===== src/rtl/vga_bounce_sprites.sv =====
// Bouncing-rectangle sprite generator: moves NUM_SPRITES boxes on a move tick and paints them over the active video.
// Optional feature macro: SPRITE_BORDER_EN draws a 2-pixel white ring around every sprite.
module vga_bounce_sprites #(
    parameter int unsigned H_ACTIVE    = 1024,
    parameter int unsigned V_ACTIVE    = 768,
    parameter int unsigned H_START     = 320,
    parameter int unsigned V_START     = 38,
    parameter int unsigned NUM_SPRITES = 2,
    parameter int unsigned SPR_W       = 128,
    parameter int unsigned SPR_H       = 96,
    parameter int unsigned STEP_DIV    = 650000
) (
    input  logic        clk,
    input  logic        rst,
    input  logic [11:0] h_counter,
    input  logic [11:0] v_counter,
    input  logic        video_active,
    input  logic        run,
    input  logic [3:0]  step,
    output logic [7:0]  rgb_r,
    output logic [7:0]  rgb_g,
    output logic [7:0]  rgb_b,
    output logic        bounce,
    output logic        collision
);

    localparam int unsigned CW    = 13;
    localparam int unsigned X_MAX = H_ACTIVE - SPR_W;
    localparam int unsigned Y_MAX = V_ACTIVE - SPR_H;
    localparam int unsigned CNT_W = (STEP_DIV > 1) ? $clog2(STEP_DIV) : 1;
    localparam logic [CNT_W-1:0] CNT_LAST = CNT_W'(STEP_DIV - 1);

    function automatic logic [CW-1:0] init_x(input int unsigned i);
        return CW'((i * (SPR_W + 16)) % X_MAX);
    endfunction

    function automatic logic [CW-1:0] init_y(input int unsigned i);
        return CW'((i * (SPR_H + 8)) % Y_MAX);
    endfunction

    function automatic logic [23:0] palette(input int i);
        case (i)
            0:       return 24'ha020f0;
            1:       return 24'hff0000;
            2:       return 24'hff6100;
            3:       return 24'hffff00;
            4:       return 24'h00ff00;
            5:       return 24'h00ffff;
            6:       return 24'h0000ff;
            default: return 24'hffffff;
        endcase
    endfunction

    // One axis move: returns {reflected, new_dir, new_pos}; the position is clamped to [0, lim].
    function automatic logic [CW+1:0] axis_next(input logic [CW-1:0] pos, input logic dir,
                                                 input logic [CW-1:0] stp, input logic [CW-1:0] lim);
        logic [CW+1:0] r;
        r = {1'b0, dir, pos};
        if (stp != '0) begin
            if (!dir) begin
                if (pos + stp >= lim) r = {1'b1, 1'b1, lim};
                else                  r = {1'b0, 1'b0, pos + stp};
            end else begin
                if (pos <= stp) r = {1'b1, 1'b0, CW'(0)};
                else            r = {1'b0, 1'b1, pos - stp};
            end
        end
        return r;
    endfunction

    logic [CNT_W-1:0]                 cnt_q, cnt_d;
    logic                             tick_c;
    logic [NUM_SPRITES-1:0][CW-1:0]   spr_x_q, spr_x_d, spr_y_q, spr_y_d;
    logic [NUM_SPRITES-1:0]           h_dir_q, h_dir_d, v_dir_q, v_dir_d;
    logic [NUM_SPRITES-1:0]           refl_x, refl_y;
    logic                             bounce_q, bounce_d;
    logic                             collision_q, collision_d;
    logic [23:0]                      rgb_q, rgb_d;
    logic [CW-1:0]                    step_ext;
    logic signed [CW-1:0]             px, py;
    logic [NUM_SPRITES-1:0]           hit;
    logic [3:0]                       n_hit;
    logic [23:0]                      colour;
`ifdef SPRITE_BORDER_EN
    logic [CW-1:0]                    rel_x, rel_y;
`endif

    assign step_ext = CW'(step);
    assign px       = $signed(CW'(h_counter) - CW'(H_START));
    assign py       = $signed(CW'(v_counter) - CW'(V_START));

    // Move-tick divider; frozen while run is low
    always_comb begin
        cnt_d  = cnt_q;
        tick_c = 1'b0;
        if (run) begin
            if (cnt_q == CNT_LAST) begin
                cnt_d  = '0;
                tick_c = 1'b1;
            end else begin
                cnt_d = cnt_q + CNT_W'(1);
            end
        end
    end

    // Per-sprite, per-axis motion with edge reflection
    always_comb begin
        spr_x_d = spr_x_q;
        spr_y_d = spr_y_q;
        h_dir_d = h_dir_q;
        v_dir_d = v_dir_q;
        refl_x  = '0;
        refl_y  = '0;
        if (tick_c) begin
            for (int i = 0; i < NUM_SPRITES; i++) begin
                {refl_x[i], h_dir_d[i], spr_x_d[i]} =
                    axis_next(spr_x_q[i], h_dir_q[i], step_ext, CW'(X_MAX));
                {refl_y[i], v_dir_d[i], spr_y_d[i]} =
                    axis_next(spr_y_q[i], v_dir_q[i], step_ext, CW'(Y_MAX));
            end
        end
        bounce_d = |{refl_x, refl_y};
    end

    // Pixel hit test; scanning from the top index down lets the lowest hit index win
    always_comb begin
        hit    = '0;
        n_hit  = '0;
        colour = 24'h000000;
`ifdef SPRITE_BORDER_EN
        rel_x  = '0;
        rel_y  = '0;
`endif
        for (int i = NUM_SPRITES - 1; i >= 0; i--) begin
            hit[i] = (px >= $signed(spr_x_q[i])) && (px < $signed(spr_x_q[i] + CW'(SPR_W))) &&
                     (py >= $signed(spr_y_q[i])) && (py < $signed(spr_y_q[i] + CW'(SPR_H)));
            n_hit  = n_hit + 4'(hit[i]);
`ifdef SPRITE_BORDER_EN
            rel_x = $unsigned(px) - spr_x_q[i];
            rel_y = $unsigned(py) - spr_y_q[i];
            if (hit[i]) begin
                if ((rel_x < CW'(2)) || (rel_x >= CW'(SPR_W - 2)) ||
                    (rel_y < CW'(2)) || (rel_y >= CW'(SPR_H - 2)))
                    colour = 24'hffffff;
                else
                    colour = palette(i);
            end
`else
            if (hit[i]) colour = palette(i);
`endif
        end
        rgb_d       = video_active ? colour : 24'h000000;
        collision_d = video_active && (n_hit >= 4'd2);
    end

    always_ff @(posedge clk or posedge rst) begin
        if (rst) begin
            cnt_q       <= '0;
            bounce_q    <= 1'b0;
            collision_q <= 1'b0;
            rgb_q       <= 24'h000000;
            for (int i = 0; i < NUM_SPRITES; i++) begin
                spr_x_q[i] <= init_x(i);
                spr_y_q[i] <= init_y(i);
                h_dir_q[i] <= 1'(i % 2);
                v_dir_q[i] <= 1'b0;
            end
        end else begin
            cnt_q       <= cnt_d;
            bounce_q    <= bounce_d;
            collision_q <= collision_d;
            rgb_q       <= rgb_d;
            spr_x_q     <= spr_x_d;
            spr_y_q     <= spr_y_d;
            h_dir_q     <= h_dir_d;
            v_dir_q     <= v_dir_d;
        end
    end

    assign rgb_r     = rgb_q[23:16];
    assign rgb_g     = rgb_q[15:8];
    assign rgb_b     = rgb_q[7:0];
    assign bounce    = bounce_q;
    assign collision = collision_q;

endmodule

===== config.mk =====
export PLATFORM = asap7
export DESIGN_NAME = vga_bounce_sprites
export DESIGN_NICKNAME = d
export VERILOG_FILES = /design/src/rtl/vga_bounce_sprites.sv
export SDC_FILE = /design/constraint.sdc
export NUM_CORES = 1
export LEC_CHECK = 0
export ABC_CLOCK_PERIOD_IN_PS = 1870
export BUFFER_PORTS_ARGS = -buffer_cell BUFx2_ASAP7_75t_R
export CAP_MARGIN = 10
export CORE_MARGIN = 1
export CORE_UTILIZATION = 55
export CORNER = WC
export DETAILED_ROUTE_END_ITERATION = 8
export PLACE_DENSITY = 0.85
export SETUP_SLACK_MARGIN = 15.0
export SKIP_LAST_GASP = 1
export SYNTH_ARGS = -nofsm -noshare
export SYNTH_HDL_FRONTEND = slang
export SYNTH_SLANG_ARGS = --single-unit

===== constraint.sdc =====
# times in ps, capacitances in fF
create_clock -name clk -period 1870 [get_ports clk]
set_clock_uncertainty 5 [all_clocks]
set_input_delay 280.5 -clock clk [delete_from_list [all_inputs] [get_ports clk]]
set_output_delay 280.5 -clock clk [all_outputs]
set_load 1 [all_outputs]

==> run_results.csv, run 1 <==
group,metric,value,unit
timing,fmax,1040,MHz
die,rows,56,
clocking,postCtsSetupBuffers,0,
clocking,cts_made_buffers,9,
logic_synthesis,yosys.cell_types.count,45,
setup_path,crit_type,"input port to flip-flop",
timing,worst_pin_slew,249,ps
routing,m3_length,1260,um
logic_synthesis,synth_top_area_cell,"DFFASRHQNx1",
grt,grt_first_pass_wirelength,3990,um
logic_synthesis,yosys_warnings,1,
min_path,min-delay-path-class,"flip-flop to flip-flop",
logic_synthesis,synthArstFlopShare,1.00,
finish,layout-drive-gt1-share,0.336,
power_and_ir_drop,irDropWorstVdd,0.000390,V
finish,n_fill_cell,1192,
place,place_ws,808,ps
logic_synthesis,ys_ff_latch,81,
clocking,htree_levels,3,
routing,viasPerCell,7.99,
finish,multi_input_area,86.4,um^2
die,fp.dieW,17.3,um
logic_synthesis,synth.most_common_cell,"INVx1",
timing,finalSetupViolations,0,
die,core_area,231,um^2
run,drv_cap,0,
logic_synthesis,synthTopCellsByArea,"DFFASRHQNx1, XNOR2x2, BUFx2",
logic_synthesis,ys.flop_type,"DFFASRHQNx1",
logic_synthesis,synth_top_area_share,0.237,
routing,wl,2450,um
clocking,clock_latency,99,ps
routing,dr.pass1.iters,4,
place,dp_hpwl,1850,um
run_status,outcome,"completed",
timing,hold_violations,0,
die,ioPinCount,58,
routing,drt_iter0_markers,303,
timing,maxSlewHeadroom,0.223,
power_and_ir_drop,power_density,748,nW/um^2
clocking,cts_buffer_depth,2,
grt,grt_overflow_total,0,
grt,grt_max_degree,61,
clocking,cts_tree,"done",
routing,drt-m2-wl,881,um
setup_path,start_kind,"input port",
routing,wl_per_cell,2.00,um
timing,fin_ws,908,ps
routing,drc_errors,0,
die,die_area,301,um^2
logic_synthesis,ys_seq_area_frac,0.237,
setup_path,cp_slowest_cell,"BUFx2",
timing,min_period,962,ps
die,initial_utilization,0.560,
logic_synthesis,syn_avg_cell_area,0.123,um^2
setup_path,cp_cell_sequence,"BUFx2, INVx1, FAx1, FAx1, INVx1, FAx1, OR2x2, OR3x1, OR3x1, NOR2x1, AO21x1, AND2x2, NOR2x1, INVx1, AO21x1, AO32x1",
routing,num_vias,9808,
place,place_congestion,0.554,
setup_path,slowest_delay,72,ps
finish,seqCellArea,30.7,um^2
finish,finish.net_count,1162,
timing,setup_tns,0,ps
logic_synthesis,synth_cells,1056,
finish,area_delta_synth_final,4.57,%
clocking,clk_pin_slew,39,ps
clocking,cts_resized,0,
timing,slew_viol_final,0,
die,die_h,17.3,um
place,numPortBuffers,46,
setup_path,crit_arrival,1027,ps
grt,grt_pass1_vias,8408,
timing,rsz0062_at_grt,"no",
routing,route.m4.wl,273,um
setup_path,cp_max_fo,12,
power_and_ir_drop,p_leak,1440,nW
clocking,cts_hold_buf,0,
setup_path,cp.required,1935,ps
logic_synthesis,synthTopCellsByCount,"INVx1, BUFx2, DFFASRHQNx1, AO21x1, OR3x1",
timing,timing.final.crit_share,0.515,
clocking,clock-sinks,81,
clocking,cts_root_buffer,"BUFx4",
finish,antenna_cells,0,
routing,ant_nets,0,
grt,grtUsageTotal,0.0977,
setup_path,end_kind,"flip-flop",
logic_synthesis,syn_area,129,um^2
report_power, final:
group	switching [W]	leakage, nW	total [W]	internal (W)
clock network	0.0000152	34.4	0.0000287	0.0000134
logic	0.0000157	1210	0.0000349	0.0000180
registers	0.00000403	188	0.0000377	0.0000335
total	0.0000350	1440	0.000101	0.0000649
worst max-delay path: cells and delay by family:
family	cells	cell delay (ps)
AND/OR/NAND/NOR	6	275
buffers and inverters	4	199
adder cells (fa/ha/maj)	3	148
AO/OA/AOI/OAI	3	120
cells by family after synthesis:
| family | count (synthesis) | synth area share |
|---|---|---|
| simple gates | 329 | 0.232 |
| xor+xnor | 87 | 0.108 |
| other cells | 2 | 0.000676 |
| flops | 81 | 0.237 |
| fa+ha+maj | 46 | 0.0573 |
| buf+inv | 212 | 0.0945 |
| compound gates | 299 | 0.270 |
path summary, 6_finish.rpt:
check	from	endpoint	slack, ps	depth (start not counted)
setup / recovery	step[1]	spr_y_q[0]	908	16
min in group asynchronous	rst	cnt_q[0]	210	2
max in group asynchronous	rst	spr_y_q[19]	1382	3
hold reg to reg	cnt_q[3]	cnt_q[3]	102	1
hold / removal	cnt_q[3]	cnt_q[3]	102	1
setup reg to reg	spr_y_q[14]	spr_y_q[14]	1046	14
stage by stage:
stage	total power (W)	util	hold slack (ps)	std cells	instance area [um^2]
finish	0.000101	0.586	102	1228	135
global route	0.000105	0.586	106	1228	135
CTS	0.000101	0.586	102	1228	135
detailed placement	0.0000733	0.577	102	1212	133
global placement	0.0000728	0.577	102	1212	133
floorplan	0.0000696	-	97.3	1146	133
placed cells by master, fill, tap and decap left out, types with 4 or more instances in the layout:
cell / Yosys / layout
AND2x2: 50 / 50
AND3x1: 51 / 51
AND4x1: 19 / 19
AND5x1: 8 / 8
AO21x1: 69 / 69
AO221x1: 27 / 27
AO22x1: 15 / 15
AO32x1: 23 / 23
AOI211x1: 10 / 10
AOI21x1: 11 / 11
AOI22x1: 6 / 6
BUFx2: 91 / 49
BUFx4: 0 / 9
DFFASRHQNx1: 81 / 81
FAx1: 19 / 19
INVx1: 116 / 115
MAJx2: 27 / 27
NAND2x1: 49 / 49
NOR2x1: 30 / 30
OA211x2: 34 / 34
OA21x2: 58 / 58
OA222x2: 4 / 4
OA22x2: 4 / 4
OAI21x1: 25 / 25
OAI22x1: 4 / 4
OR2x2: 36 / 36
OR3x1: 59 / 59
OR4x1: 19 / 19
TIEHIx1: 1 / 81
TIELOx1: 1 / 11
XNOR2x2: 47 / 47
XOR2x2: 40 / 40
routing by layer:
metal,vias up,GRT usage,part of all wire
M1,3688,-,-
M2,5385,0.236,0.36
M3,685,0.202,0.51
M4,50,0.0208,0.11
M5,0,0.0166,0.017
M6,0,0,0
M7,-,0,0
sequential cells by signal, summed over array words and instances, names as in the netlist:
name and count:
cnt_q 20, collision 1, h_dir_q 2, spr_x_q 26, spr_y_q 26, bounce 1
v_dir_q 2, rgb_q 3
final cells by class:
type,instances,share of cell area
flip-flops and latches,81,0.227
repair buffers,49,0.0267
clock inverters,3,0.00409
multi-input cells,761,0.638
clock buffers,13,0.0118
tie cells,92,0.0297
inverters,117,0.0382
well taps,112,0.0241
Note: power is estimated with default switching activity, not from simulation.
==> run 2, diff against run 1 <==
ABC_CLOCK_PERIOD_IN_PS = 980   (was 1870)
clock period = 980 ps   (was 1870 ps; I/O delays follow)
==> run 2 against run 1 <==
Effect of this change: via count grew 0.38%; design area rose by 0.16%; register-to-register slack got worse by 880 ps; sequential power increased by 90%; sequential share of layout area about the same; combinational power increased by 89%; wire length rose by 0.98%; critical endpoint is now spr_y_q[21]; highest routed layer unchanged.
==> run_results.csv, run 2 (same netlist as run 1, synthesis figures left out) <==
group,metric,value,unit
clocking,clock-sinks,81,
power_and_ir_drop,seqPwrFrac,0.378,
die,core_area,231,um^2
timing,min_period,818,ps
finish,multi_input_area,86.4,um^2
timing,timing.final.crit_share,0.835,
routing,dr.pass1.iters,4,
power_and_ir_drop,power.switching,0.0000664,W
grt,grtUsageTotal,0.0995,
place,place_congestion,0.565,
die,ioPinCount,58,
clocking,clock_latency,97,ps
routing,drt-m2-wl,887,um
finish,n_fill_cell,1213,
clocking,cts_resized,0,
timing,slew_viol_final,0,
routing,wl_per_cell,2.01,um
setup_path,cp_slowest_cell,"DFFASRHQNx1",
setup_path,end_kind,"flip-flop",
routing,viasPerCell,7.99,
setup_path,cp.required,1042,ps
timing,maxSlewHeadroom,0.287,
power_and_ir_drop,p_leak,1440,nW
setup_path,crit_arrival,880,ps
timing,hold_violations,0,
setup_path,cp_max_fo,7,
min_path,min-delay-path-class,"input port to flip-flop",
power_and_ir_drop,power.share.combinational,0.347,
clocking,cts_root_buffer,"BUFx4",
routing,num_vias,9845,
finish,final_cell_mix,"INVx1, DFFASRHQNx1, TIEHIx1, AO21x1, OR3x1",
finish,seqCellArea,30.7,um^2
timing,fmax,1220,MHz
setup_path,crit_type,"flip-flop to flip-flop",
finish,reg_top3,"spr_x_q x26, spr_y_q x26, cnt_q x20",
power_and_ir_drop,total_power,0.000190,W
die,rows,56,
grt,grt_max_degree,43,
finish,finish.net_count,1166,
clocking,htree_levels,3,
die,die_area,301,um^2
timing,setup_tns,0,ps
die,fp.dieW,17.3,um
finish,final_common_cell,"INVx1",
clocking,postCtsSetupBuffers,0,
grt,grt_first_pass_wirelength,4080,um
routing,drt_iter0_markers,324,
grt,grt_pass1_vias,8642,
setup_path,cp_cell_sequence,"INVx1, MAJx2, MAJx2, FAx1, OR3x1, OR2x2, OR3x1, OR5x1, INVx1, AOI21x1, NAND2x1, AND2x2, AO32x1, AO22x1",
place,placed_cell_area,134,um^2
grt,grt_overflow_total,0,
place,numPortBuffers,46,
setup_path,start_kind,"flip-flop",
routing,wl,2480,um
power_and_ir_drop,p_int,0.000122,W
finish,antenna_cells,0,
power_and_ir_drop,power_density,1400,nW/um^2
clocking,cts_buffer_depth,2,
setup_path,critical_path.top_delay_family,"simple AND/OR/NAND/NOR gates",
routing,ant_nets,0,
timing,worst_pin_slew,228,ps
finish,fin_area,136,um^2
place,dp_hpwl,1910,um
clocking,cts_tree,"done",
die,initial_utilization,0.560,
finish,area_delta_synth_final,4.74,%
setup_path,slowest_delay,144,ps
timing,finalSetupViolations,0,
setup_path,regToRegSetupSlack,162,ps
run_status,outcome,"completed",
timing,rsz0062_at_grt,"no",
routing,m3_length,1270,um
die,die_h,17.3,um
power_and_ir_drop,clockPowerShare,0.275,
routing,route.m4.wl,274,um
clocking,cts_hold_buf,0,
clocking,clk_pin_slew,41,ps
finish,layout-drive-gt1-share,0.338,
power_and_ir_drop,irDropWorstVdd,0.000669,V
run,drv_cap,0,
clocking,cts_made_buffers,9,
power_and_ir_drop,swShare,0.350,
setup_path,critPathBufInv,2,
routing,drc_errors,0,
## run 2: area by class of cell
cell class              instances  share of cell area
inverters                     117              0.0382
repair buffers                 53              0.0288
clock inverters                 4             0.00452
flip-flops and latches         81               0.226
well taps                     112              0.0241
tie cells                      92              0.0297
clock buffers                  12              0.0109
multi-input cells             761               0.637
## run 2: path summary, 6_finish.rpt
path,from,end,depth (start not counted)
max in group asynchronous,rst,spr_x_q[20],3
min,video_active,rgb_q[13],2
min in group asynchronous,rst,spr_y_q[2],2
min reg2reg,cnt_q[13],cnt_q[13],2
max reg2reg,spr_y_q[14],spr_y_q[21],14
max,spr_y_q[14],spr_y_q[21],14
## run 2: layer usage
metal,vias up,share of wire,track usage
M2,5376,0.36,0.240
M5,0,0.019,0.0173
M4,48,0.11,0.0200
M6,0,0,0
M1,3697,-,-
M7,-,0,0
M3,724,0.51,0.207
## run 2: power groups by stage
stage	sequential, W	clock (W)	combinational (W)
6_report	0.0000718	0.0000522	0.0000658
5_1_grt	0.0000725	0.0000553	0.0000690
4_1_cts	0.0000719	0.0000528	0.0000655
3_5_place_dp	0.0000736	0	0.0000654
3_3_place_gp	0.0000733	0	0.0000643
2_1_floorplan	0.0000718	0	0.0000595
## run 2: through the flow
step / hold slack, ps / std cells / setup WS [ps] / utilization
2_1_floorplan: 97.3 / 1146 / 159 / -
3_3_place_gp: 102 / 1216 / 103 / 0.578
3_5_place_dp: 101 / 1216 / 88.4 / 0.578
4_1_cts: 64.4 / 1232 / 167 / 0.587
5_1_grt: 60.2 / 1232 / 139 / 0.587
6_report: 68.1 / 1232 / 162 / 0.587
## run 2: worst register-to-register path, stage by stage (launching register included)
cell and delay (ps):
DFFASRHQNx1 144, INVx1 59, MAJx2 50, MAJx2 37, FAx1 44, OR3x1 67, OR2x2 49, OR3x1 57
OR5x1 76, INVx1 20, AOI21x1 24, NAND2x1 33, AND2x2 49, AO32x1 40, AO22x1 34
==> run 3, diff against run 2 <==
ABC_CLOCK_PERIOD_IN_PS = 680   (was 980)
PLACE_DENSITY = 0.88   (was 0.85)
clock period = 680 ps   (was 980 ps; I/O delays follow)
==> run 3 against run 2 <==
Effect of this change: the flow now finishes with violations (setup timing); global-route usage grew 0.74 points; clock power rose by 32%; first-iteration DRC count decreased by 22%; combinational power increased by 58%; sequential power increased by 41%; clock-buffer cell count down 2; non-clock buffer count is 127 higher; worst hold slack worse by 48 ps; critical endpoint is now spr_y_q[14]; largest cell class unchanged.
==> run_results.csv, run 3 (same netlist as run 1, synthesis figures left out) <==
group,metric,value,unit
run_status,outcome,"finished, violations left",
run_status,violations,"setup timing",
die,ioPinCount,58,
place,numPortBuffers,46,
setup_path,start_kind,"flip-flop",
timing,maxSlewHeadroom,0.288,
grt,grtUsageTotal,0.107,
finish,seqCellArea,30.7,um^2
setup_path,end_kind,"flip-flop",
finish,fin_area,146,um^2
finish,area_delta_synth_final,12.5,%
setup_path,timing.rr.end,"spr_y_q[14]",
clocking,clock-sinks,81,
setup_path,cp_cell_sequence,"INVx1, AND2x4, MAJx2, MAJx2, FAx1, OR3x1, OR2x2, OR3x1, OR5x1, INVx1, AOI21x1, NAND2x1, AND2x4, AO221x1, OA21x2",
timing,fin_ws,-15.7,ps
timing,rsz0062_at_grt,"yes",
finish,reg_top3,"spr_x_q x26, spr_y_q x26, cnt_q x20",
run,drv_cap,0,
setup_path,cp_max_fo,7,
clocking,cts_root_buffer,"BUFx4",
die,initial_utilization,0.560,
setup_path,crit_type,"flip-flop to flip-flop",
clocking,cts_tree,"done",
setup_path,crit_arrival,760,ps
die,core_area,231,um^2
routing,viasPerCell,7.71,
setup_path,critical_path.top_delay_family,"simple AND/OR/NAND/NOR gates",
clocking,cts_made_buffers,9,
finish,final_common_cell,"BUFx2",
timing,timing.final.crit_share,1.02,
grt,grt_first_pass_wirelength,4350,um
finish,n_fill_cell,1152,
finish,multi_input_area,86.9,um^2
finish,layout-drive-gt1-share,0.418,
timing,whs,20.3,ps
place,placed_cell_area,143,um^2
power_and_ir_drop,p_leak,1660,nW
setup_path,rr_worst_depth,15,
place,place_congestion,0.592,
setup_path,slowest_delay,100,ps
timing,fmax,1440,MHz
min_path,hold-path-endpoint,"rgb_q[13]",
grt,grt_overflow_total,0,
finish,final_cell_mix,"BUFx2, INVx1, DFFASRHQNx1, TIEHIx1, AO21x1",
timing,min_period,696,ps
place,dp_hpwl,2110,um
timing,worst_pin_slew,228,ps
grt,grt_max_degree,55,
power_and_ir_drop,power_density,1880,nW/um^2
timing,hold_violations,0,
finish,antenna_cells,0,
timing,finalSetupViolations,8,
routing,wl_per_cell,1.97,um
setup_path,regToRegSetupSlack,-16,ps
finish,finish.net_count,1293,
die,die_h,17.3,um
min_path,whs_path_depth,2,
timing,slew_viol_final,0,
die,fp.dieW,17.3,um
routing,ant_nets,0,
routing,wl,2670,um
grt,grt_pass1_vias,9323,
die,rows,56,
min_path,hp-start,"video_active",
clocking,htree_levels,3,
power_and_ir_drop,irDropWorstVdd,0.000960,V
setup_path,r2r-start,"spr_y_q[13]",
clocking,clock_latency,96,ps
place,dp.cells,1334,
routing,num_vias,10475,
setup_path,critPathBufInv,2,
routing,drt_iter0_markers,254,
clocking,cts_buffer_depth,2,
min_path,min-delay-path-class,"input port to flip-flop",
routing,drc_errors,0,
power_and_ir_drop,total_power,0.000274,W
finish,final_cell_count_no_fill,1359,
die,die_area,301,um^2
clocking,clk_pin_slew,41,ps
routing,dr.pass1.iters,4,
setup_path,cp.required,744,ps
setup_path,cp_slowest_cell,"DFFASRHQNx1",
[run 3: cell type report]
class,count,area share
inverter,117,0.0373
timing repair buffer,180,0.0938
clock buffer,10,0.00771
tie,92,0.0276
multi-input combinational,761,0.597
clock inverter,6,0.00340
sequential,81,0.211
tap,112,0.0224
[run 3: power by group]
part	internal, W	switching (W)	total [W]
registers	0.0000921	0.00000921	0.000101
logic	0.0000546	0.0000478	0.000104
clock network	0.0000269	0.0000419	0.0000688
total	0.000174	0.0000989	0.000274
[run 3: worst max path at each step]
stage,startpoint,end,cells past startpoint
6_report,spr_y_q[13],spr_y_q[14],15
5_1_grt,spr_y_q[13],bounce,15
4_1_cts,spr_y_q[13],bounce,15
3_5_place_dp,step[0],spr_y_q[14],15
3_3_place_gp,step[0],spr_y_q[16],15
2_1_floorplan,spr_y_q[13],bounce,15
[run 3: per-stage QoR]
stage | util | TNS [ps] | worst slack (ps)
after floorplan | - | -529 | -56.2
after global placement | 0.619 | -616 | -33.0
after detailed placement | 0.619 | -836 | -38.2
after CTS | 0.628 | -59.6 | -12.6
after global routing | 0.630 | -382 | -44.2
final | 0.630 | -95.3 | -15.7
[run 3: routing by layer]
layer	up-vias	track usage	wire length [um]
M2	5669	0.245	889
M6	0	0	0
M3	785	0.229	1410
M5	2	0.0220	61
M1	3953	-	-
M4	66	0.0223	312
M7	-	0	0
[run 3: what timing repair did]
item / in CTS / in global routing
setup buffers: 3 / 6
gates resized for setup: 4 / 6
pin swaps: 13 / 14
hold buffers: 0 / 0
endpoints found under the setup margin: 15 / 26
